===== src/rtl/alu_sequencer.sv =====
// alu_sequencer: T0..T6 control-step sequencer for the single-bus datapath.
// Fetches one instruction over the memory read handshake, decodes the IR
// into one-hot register selects and an ALU op, then steps the strobes.
//
// Optional feature macro: ALU_SEQ_MULDIV_EN
//   defined     : MUL/DIV run as binary ops with a T6 HI write-back
//   not defined : MUL/DIV opcodes go to ERR; Zhighout/HIin/LOin tied 0
//
// Ports:
//   clock, clear (sync, active-low), start, ir[DATA_W], mem_ready
//   PCout, Zlowout, Zhighout, MDRout          bus-mux drive selects
//   MARin, PCin, MDRin, IRin, Yin, Zin        register load enables
//   IncPC, Read, HIin, LOin                   misc strobes
//   Rout/Rin[NUM_REGS]                        one-hot register selects
//   alu_op[OP_W]                              ALU op, nonzero in T4 only
//   busy, done, err                           status

module alu_sequencer #(
    parameter int DATA_W   = 32,
    parameter int NUM_REGS = 16,
    parameter int OP_W     = 5
) (
    input  logic                clock,
    input  logic                clear,
    input  logic                start,
    input  logic [DATA_W-1:0]   ir,
    input  logic                mem_ready,
    output logic                PCout,
    output logic                Zlowout,
    output logic                Zhighout,
    output logic                MDRout,
    output logic                MARin,
    output logic                PCin,
    output logic                MDRin,
    output logic                IRin,
    output logic                Yin,
    output logic                Zin,
    output logic                IncPC,
    output logic                Read,
    output logic                HIin,
    output logic                LOin,
    output logic [NUM_REGS-1:0] Rout,
    output logic [NUM_REGS-1:0] Rin,
    output logic [OP_W-1:0]     alu_op,
    output logic                busy,
    output logic                done,
    output logic                err
);

    typedef enum logic [3:0] {
        S_IDLE,
        S_T0,
        S_T1,
        S_T2,
        S_T3,
        S_T4,
        S_T5,
`ifdef ALU_SEQ_MULDIV_EN
        S_T6,
`endif
        S_ERR
    } state_t;

    typedef enum logic [1:0] {
        CL_ILL,
        CL_BIN,
        CL_UN,
        CL_MD
    } op_class_t;

    localparam logic [OP_W-1:0] OP_ADD = OP_W'(5'b00011);
    localparam logic [OP_W-1:0] OP_SUB = OP_W'(5'b00100);
    localparam logic [OP_W-1:0] OP_AND = OP_W'(5'b00101);
    localparam logic [OP_W-1:0] OP_OR  = OP_W'(5'b00110);
    localparam logic [OP_W-1:0] OP_SHR = OP_W'(5'b00111);
    localparam logic [OP_W-1:0] OP_SHL = OP_W'(5'b01000);
    localparam logic [OP_W-1:0] OP_ROR = OP_W'(5'b01001);
    localparam logic [OP_W-1:0] OP_ROL = OP_W'(5'b01010);
    localparam logic [OP_W-1:0] OP_NEG = OP_W'(5'b10001);
    localparam logic [OP_W-1:0] OP_NOT = OP_W'(5'b10010);
`ifdef ALU_SEQ_MULDIV_EN
    localparam logic [OP_W-1:0] OP_MUL = OP_W'(5'b01111);
    localparam logic [OP_W-1:0] OP_DIV = OP_W'(5'b10000);
`endif

    state_t          state_q, state_d;
    logic [OP_W-1:0] op_q, op_d;
    logic [3:0]      ra_q, ra_d;
    logic [3:0]      rb_q, rb_d;
    logic [3:0]      rc_q, rc_d;
    op_class_t       cls_q;
    op_class_t       cls_ir;

    // Only the opcode and register fields of the IR are consumed.
    logic unused_ir;
    assign unused_ir = ^ir;

    function automatic op_class_t op_class(input logic [OP_W-1:0] op);
        op_class_t c;
        case (op)
            OP_ADD, OP_SUB, OP_AND, OP_OR,
            OP_SHR, OP_SHL, OP_ROR, OP_ROL: c = CL_BIN;
            OP_NEG, OP_NOT:                 c = CL_UN;
`ifdef ALU_SEQ_MULDIV_EN
            OP_MUL, OP_DIV:                 c = CL_MD;
`endif
            default:                        c = CL_ILL;
        endcase
        return c;
    endfunction

    // Indices beyond the register file leave the select all-zero.
    function automatic logic [NUM_REGS-1:0] onehot(input logic [3:0] idx);
        logic [NUM_REGS-1:0] v;
        v = '0;
        for (int i = 0; i < NUM_REGS; i++) begin
            if ({28'd0, idx} == i) begin
                v[i] = 1'b1;
            end
        end
        return v;
    endfunction

    assign cls_ir = op_class(ir[31 -: OP_W]);
    assign cls_q  = op_class(op_q);

    always_ff @(posedge clock) begin
        if (!clear) begin
            state_q <= S_IDLE;
            op_q    <= '0;
            ra_q    <= '0;
            rb_q    <= '0;
            rc_q    <= '0;
        end else begin
            state_q <= state_d;
            op_q    <= op_d;
            ra_q    <= ra_d;
            rb_q    <= rb_d;
            rc_q    <= rc_d;
        end
    end

    // Fields are captured on the edge that leaves T2.
    always_comb begin
        op_d = op_q;
        ra_d = ra_q;
        rb_d = rb_q;
        rc_d = rc_q;
        if (state_q == S_T2) begin
            op_d = ir[31 -: OP_W];
            ra_d = ir[26:23];
            rb_d = ir[22:19];
            rc_d = ir[18:15];
        end
    end

`ifndef ALU_SEQ_MULDIV_EN
    assign Zhighout = 1'b0;
    assign HIin     = 1'b0;
    assign LOin     = 1'b0;
`endif

    always_comb begin
        state_d = state_q;
        PCout   = 1'b0;
        Zlowout = 1'b0;
        MDRout  = 1'b0;
        MARin   = 1'b0;
        PCin    = 1'b0;
        MDRin   = 1'b0;
        IRin    = 1'b0;
        Yin     = 1'b0;
        Zin     = 1'b0;
        IncPC   = 1'b0;
        Read    = 1'b0;
`ifdef ALU_SEQ_MULDIV_EN
        Zhighout = 1'b0;
        HIin     = 1'b0;
        LOin     = 1'b0;
`endif
        Rout    = '0;
        Rin     = '0;
        alu_op  = '0;
        busy    = (state_q != S_IDLE);
        done    = 1'b0;
        err     = 1'b0;

        case (state_q)
            S_IDLE: begin
                if (start) begin
                    state_d = S_T0;
                end
            end
            S_T0: begin
                PCout   = 1'b1;
                MARin   = 1'b1;
                IncPC   = 1'b1;
                Zin     = 1'b1;
                state_d = S_T1;
            end
            S_T1: begin
                Zlowout = 1'b1;
                PCin    = 1'b1;
                Read    = 1'b1;
                // MDR loads only when the memory presents valid data.
                if (mem_ready) begin
                    MDRin   = 1'b1;
                    state_d = S_T2;
                end
            end
            S_T2: begin
                MDRout = 1'b1;
                IRin   = 1'b1;
                case (cls_ir)
                    CL_BIN,
                    CL_MD:   state_d = S_T3;
                    CL_UN:   state_d = S_T4;
                    default: state_d = S_ERR;
                endcase
            end
            S_T3: begin
                Rout    = onehot(rb_q);
                Yin     = 1'b1;
                state_d = S_T4;
            end
            S_T4: begin
                alu_op  = op_q;
                Zin     = 1'b1;
                // Unary ops take their single operand from Rb.
                if (cls_q == CL_UN) begin
                    Rout = onehot(rb_q);
                end else begin
                    Rout = onehot(rc_q);
                end
                state_d = S_T5;
            end
            S_T5: begin
                Zlowout = 1'b1;
`ifdef ALU_SEQ_MULDIV_EN
                if (cls_q == CL_MD) begin
                    LOin    = 1'b1;
                    state_d = S_T6;
                end else begin
                    Rin     = onehot(ra_q);
                    done    = 1'b1;
                    state_d = S_IDLE;
                end
`else
                Rin     = onehot(ra_q);
                done    = 1'b1;
                state_d = S_IDLE;
`endif
            end
`ifdef ALU_SEQ_MULDIV_EN
            S_T6: begin
                Zhighout = 1'b1;
                HIin     = 1'b1;
                done     = 1'b1;
                state_d  = S_IDLE;
            end
`endif
            S_ERR: begin
                err     = 1'b1;
                state_d = S_IDLE;
            end
            default: begin
                state_d = S_IDLE;
            end
        endcase
    end

endmodule

===== config.mk =====
export PLATFORM = asap7
export DESIGN_NAME = alu_sequencer
export DESIGN_NICKNAME = d
export VERILOG_FILES = /design/src/rtl/alu_sequencer.sv
export SDC_FILE = /design/constraint.sdc
export NUM_CORES = 1
export LEC_CHECK = 0
export ABC_AREA = 1
export BUFFER_PORTS_ARGS = -buffer_cell BUFx2_ASAP7_75t_R
export CAP_MARGIN = 30
export CORE_MARGIN = 1.5
export CORE_UTILIZATION = 45
export CORNER = TC
export CTS_CLUSTER_SIZE = 14
export DETAILED_ROUTE_END_ITERATION = 10
export PLACE_DENSITY = 0.79
export SLEW_MARGIN = 15
export SYNTH_ARGS = -nofsm -noshare
export SYNTH_HDL_FRONTEND = slang
export SYNTH_SLANG_ARGS = --single-unit

===== constraint.sdc =====
# times in ps, capacitances in fF
create_clock -name clock -period 260 [get_ports clock]
set_input_delay 39 -clock clock [delete_from_list [all_inputs] [get_ports clock]]
set_output_delay 39 -clock clock [all_outputs]
set_load 2 [all_outputs]

==> results.json, run 1 <==
{
  "route.m4.wl_um": 54,
  "port_buffers": 71,
  "grt_overflow": 0,
  "final-setup-viol-count": 47,
  "wl_m2_um": 228,
  "crit_chain": "INVx3, BUFx3, AND3x2, AND3x4, AND3x1, BUFx2",
  "worstReg2RegEnd": "cls_q[1]",
  "hold_end": "op_q[4]",
  "start_util": 0.472,
  "hold_viol_final": 0,
  "cts_made_buffers": 3,
  "num_antenna_cells": 0,
  "tightest_slew_ps": 85.7,
  "syn2layout_area_growth_pct": 33.7,
  "r2r-start": "state_q[1]",
  "worstPathArrival_ps": 273,
  "setup_ws_ps": -52.2,
  "hold_start": "ir[31]",
  "dp_hpwl_um": 513,
  "die_area_um2": 113,
  "nets": 351,
  "min_period_ps": 312,
  "finalMaxSlewViolations": 0,
  "ant_nets": 0,
  "cts_tree": "built",
  "endpoint_kind": "output port",
  "route.m3.wl_um": 309,
  "syn_area_per_cell_um2": 0.110,
  "min_path_type": "in -> reg",
  "critPathLaunchType": "flop",
  "cp.required_ps": 221,
  "path_clk_slew_ps": 39,
  "fp.coreArea_um2": 55.5,
  "grt_pass1_wl_um": 1030,
  "die_w_um": 10.6,
  "cts.sinks": 22,
  "r2r_slack_ps": 14,
  "n_fill_cell": 303,
  "h-tree-depth": 1,
  "stdcell_count": 368,
  "crit_family": "simple AND/OR/NAND/NOR gates",
  "p_leak_uw": 0.0381,
  "multi_input_area_um2": 17.5,
  "grt.total_usage": 0.0692,
  "pre_cts_ws_ps": 2.05,
  "vdd_drop_max_v": 0.00383,
  "routed_wl_um": 628,
  "cts_buffer_depth": 2,
  "synth_cell_types": 26,
  "drt_iter0_drc": 35,
  "ys_seq_elements": 22,
  "grt_pass1_vias": 2256,
  "cpPeakStageDelay_ps": 72,
  "drive_above_1_share": 0.462,
  "clk_latency_ps": 48,
  "drv_cap": 0,
  "dp_cells": 360,
  "cp_slowest_cell": "DFFHQNx2",
  "die-height_um": 10.6,
  "status": "finished with violations",
  "cp_num_buf_inv": 3,
  "violations": "negative setup slack",
  "timing.final.crit_share": 1.20,
  "drt-wirelength-per-cell_um": 1.71,
  "max_freq_ghz": 3.20,
  "first_pass_iters": 4,
  "power.density_nw_per_um2": 9900,
  "cts_hold_buf": 0,
  "rsz0062_at_grt": "yes",
  "reg2reg_depth": 8,
  "critPathMaxFanout": 5,
  "io_pins": 90,
  "gp_congestion": 0.568,
  "hold_path_depth": 2,
  "syn_area_um2": 26.2,
  "netlist_instances": 239,
  "ys_seq_area_frac": 0.245,
  "vias": 2331,
  "slew_headroom": 0.732,
  "grt_max_degree": 17,
  "register_area_um2": 6.43,
  "via_per_inst": 6.33,
  "drc": 0,
  "finalClockSkew_ps": 3.72,
  "yosys_warnings": 1,
  "root_buffer": "BUFx2",
  "critPathKind": "reg -> out",
  "core.rowCount": 27
}
-- final cells by class --
cell class / count / share of cell area
sequential: 22 / 0.183
clock buffer: 4 / 0.00957
tie: 3 / 0.00374
timing repair buffer: 88 / 0.212
multi-input combinational: 165 / 0.500
inverter: 32 / 0.0458
tap: 54 / 0.0449
-- sequential cells by signal, indices dropped and copies added (netlist names) --
signal   flops
cls_q        2
rc_q         4
rb_q         4
state_q      3
ra_q         4
op_q         5
-- per-layer routing --
layer	global-route usage	vias up	part of all wire
M7	0	-	0
M6	0	0	0
M5	0.0207	0	0.056
M4	0.0247	44	0.086
M3	0.142	158	0.49
M2	0.147	1190	0.36
M1	-	939	-
-- placed cells by master, fill, tap and decap left out, types with 5 or more instances in the layout --
| master | count |
|---|---|
| OR3x1 | 25 |
| OA21x2 | 26 |
| OAI21x1 | 20 |
| AOI21x1 | 13 |
| DFFHQNx1 | 21 |
| AND3x1 | 20 |
| NOR2x1 | 6 |
| BUFx3 | 40 |
| BUFx2 | 45 |
| NAND2x1 | 23 |
| OR4x1 | 5 |
| BUFx6f | 6 |
| INVx1 | 25 |
-- worst reg2reg max path: stages, from the launching register on --
cell and delay, ps:
DFFHQNx2 72, BUFx3 31, NOR2x2 20, INVx1 27, OAI21x1 19, AOI21x1 19
AOI21x1 22, INVx1 15, NOR3x1 14
-- Yosys cell counts --
master	count	area, um2
AND3x1	25	2.19
OR3x1	25	2.19
BUFx6f	1	0.146
AO21x1	3	0.262
AND2x2	3	0.262
XOR2x2	1	0.160
OAI21x1	20	2.33
DFFHQNx1	22	6.42
NOR2x2	2	0.292
NOR3x1	1	0.160
BUFx12f	1	0.262
INVx3	1	0.0729
NAND3x1	5	0.802
NAND2x1	24	2.10
TIELOx1	1	0.0437
BUFx3	2	0.175
AOI21x1	13	1.52
INVx2	3	0.175
NAND2x2	2	0.292
INVx1	28	1.22
BUFx2	15	1.09
NOR2x1	8	0.700
OA21x2	26	2.65
OR2x2	1	0.0875
AO21x2	1	0.102
OR4x1	5	0.510
-- worst max-delay path by stage --
| stage | startpoint | to | slack [ps] | depth (start not counted) |
|---|---|---|---|---|
| after floorplan | state_q[1] | Rout[0] | -12 | 8 |
| after global placement | state_q[1] | Rout[5] | 3 | 8 |
| after detailed placement | state_q[1] | Rout[5] | 2 | 8 |
| after CTS | state_q[1] | Rout[5] | -56 | 8 |
| after global routing | state_q[1] | Rout[1] | -62 | 8 |
| final | state_q[1] | Rin[1] | -52 | 6 |
-- stage by stage --
step / setup TNS, ps / cell area, um2 / hold slack (ps) / power [uW] / util
finish: -1821 / 35.1 / 14.2 / 347 / 0.631
global route: -2246 / 35.1 / 12.8 / 359 / 0.631
CTS: -1815 / 34.8 / 13.3 / 342 / 0.627
detailed placement: 0 / 32.7 / 73.5 / 280 / 0.590
global placement: 0 / 32.7 / 73.4 / 278 / 0.590
floorplan: -155 / 26.6 / 57.9 / 248 / -
-- report_power, final --
group / internal [uW] / leakage, uW / switching, uW
clock: 19.0 / 0.000341 / 31.5
combinational: 72.7 / 0.0328 / 91.5
sequential: 121 / 0.00491 / 11.6
-- cell families (layout without fill, tap and decap cells) --
kind of cell / Yosys count / count (layout) / share of synthesized area
compound gates: 63 / 63 / 0.262
xor+xnor: 1 / 1 / 0.00612
buf+inv: 51 / 124 / 0.120
flops: 22 / 22 / 0.245
other cells: 1 / 3 / 0.00167
simple gates: 101 / 101 / 0.365
-- what timing repair did --
item	in CTS	in global routing
endpoints found under the setup margin	46	49
hold endpoints to repair	0	0
pin swaps	7	4
resized for setup	52	8
setup buffers	3	3
gates cloned	0	0
Power figures use the tool's default switching activity.
==> run 2, diff against run 1 <==
Settings changed: TNS_END_PERCENT from default to 1.
==> results.json, run 2 (same netlist as run 1, synthesis figures left out) <==
{
  "clk_latency_ps": 48,
  "min_period_ps": 314,
  "drv_cap": 0,
  "rsz0062_at_grt": "yes",
  "largest_register_ffs": 5,
  "routed_wl_um": 627,
  "pwr-share-comb": 0.457,
  "top_register": "op_q",
  "seqPwrFrac": 0.393,
  "layout_commonest_cell": "BUFx2",
  "syn2layout_area_growth_pct": 31.1,
  "cts_buffer_depth": 2,
  "grt_pass1_vias": 2206,
  "startpoint": "state_q[1]",
  "cts_tree": "built",
  "vias": 2367,
  "core.rowCount": 27,
  "fp.coreArea_um2": 55.5,
  "drc": 0,
  "root_buffer": "BUFx2",
  "cts_hold_buf": 0,
  "grt.total_usage": 0.0678,
  "hold_start": "ir[31]",
  "final-setup-viol-count": 42,
  "grt_overflow": 0,
  "nets": 350,
  "dp_hpwl_um": 504,
  "r2r-start": "state_q[1]",
  "drt_iter0_drc": 59,
  "switchingPower_uw": 130,
  "grt_pass1_wl_um": 1000,
  "finalClockSkew_ps": 3.43,
  "sw_frac_of_total": 0.389,
  "hold_path_depth": 2,
  "die-height_um": 10.6,
  "reg2reg_depth": 8,
  "gp_congestion": 0.553,
  "cts_made_buffers": 3,
  "power.internal_uw": 205,
  "num_antenna_cells": 0,
  "grt_max_degree": 17,
  "n_fill_cell": 315,
  "finalMaxSlewViolations": 0,
  "path_clk_slew_ps": 38,
  "utilization": 0.619,
  "start_util": 0.472,
  "endpoint_kind": "output port",
  "cp.required_ps": 221,
  "first_pass_iters": 2,
  "tns_ps": -1603,
  "power.density_nw_per_um2": 9740,
  "die_w_um": 10.6,
  "h-tree-depth": 1,
  "hold_viol_final": 0,
  "via_per_inst": 6.45,
  "whs_ps": 15.2,
  "die_area_um2": 113,
  "io_pins": 90,
  "cts.sinks": 22,
  "max_freq_ghz": 3.19,
  "timing.final.crit_share": 1.21,
  "status": "finished with violations",
  "critPathMaxFanout": 4,
  "final_cell_mix": "56 x BUFx2, 31 x BUFx3, 27 x INVx1",
  "critPathLaunchType": "flop",
  "drt-wirelength-per-cell_um": 1.71,
  "p_leak_uw": 0.0365,
  "worstPathArrival_ps": 275,
  "slew_headroom": 0.728,
  "port_buffers": 71,
  "setup_ws_ps": -53.8,
  "critPathKind": "reg -> out",
  "min_path_type": "in -> reg",
  "drive_above_1_share": 0.444,
  "vdd_drop_max_v": 0.00258,
  "tightest_slew_ps": 86.9,
  "ant_nets": 0,
  "violations": "negative setup slack",
  "clkPwrFrac": 0.150
}
[run 2: metrics by stage]
stage	cells	cell area (um2)	total power (uW)	worst slack [ps]
floorplan	241	26.4	247	-11.5
global placement	361	32.8	279	2.28
detailed placement	361	32.8	280	2.49
CTS	367	33.9	332	-54.0
global route	367	34.4	346	-64.1
finish	367	34.4	335	-53.8
[run 2: cell type report]
cell class / count / area [um2] / share of cell area
multi-input cells: 165 / 17.4 / 0.505
repair buffers: 87 / 7.01 / 0.204
flip-flops and latches: 22 / 6.43 / 0.187
well taps: 54 / 1.57 / 0.0458
inverters: 32 / 1.53 / 0.0445
clock buffers: 4 / 0.335 / 0.00975
tie cells: 3 / 0.131 / 0.00382
[run 2: what timing repair did]
item,4_1_cts,5_1_grt
pin swaps,4,13
gates cloned,0,0
gates resized for setup,17,16
endpoints found under the setup margin,46,47
endpoints found under the hold margin,0,0
setup buffers,2,0
[run 2: routing by layer]
layer	vias up	wire [um]	track usage
M1	938	-	-
M7	-	0	0
M5	0	38	0.0263
M2	1223	222	0.145
M3	159	301	0.134
M4	47	65	0.0237
M6	0	0	0
[run 2: path summary, 6_finish.rpt]
check                           endpoint  slack (ps)
worst max-delay path             Rout[4]         -54
worst min-delay path             op_q[4]          15
worst max register to register  cls_q[1]          15
worst min register to register   op_q[4]          78
[run 2: critical path, cell delays in order, from the launching register on]
cell and delay, ps:
DFFHQNx2 71, INVx3 15, NOR2x2 14, NAND2x2 17, INVx1 9, AO21x2 34
NAND3x2 28, OAI21x1 15, BUFx3 22
[run 2: power by group through the flow]
stage	sequential, uW	clock [uW]	combinational, uW
2_1_floorplan	137	0	110
5_1_grt	133	53.7	160
4_1_cts	131	50.5	151
6_report	132	50.1	153
3_5_place_dp	136	0	144
3_3_place_gp	136	0	143
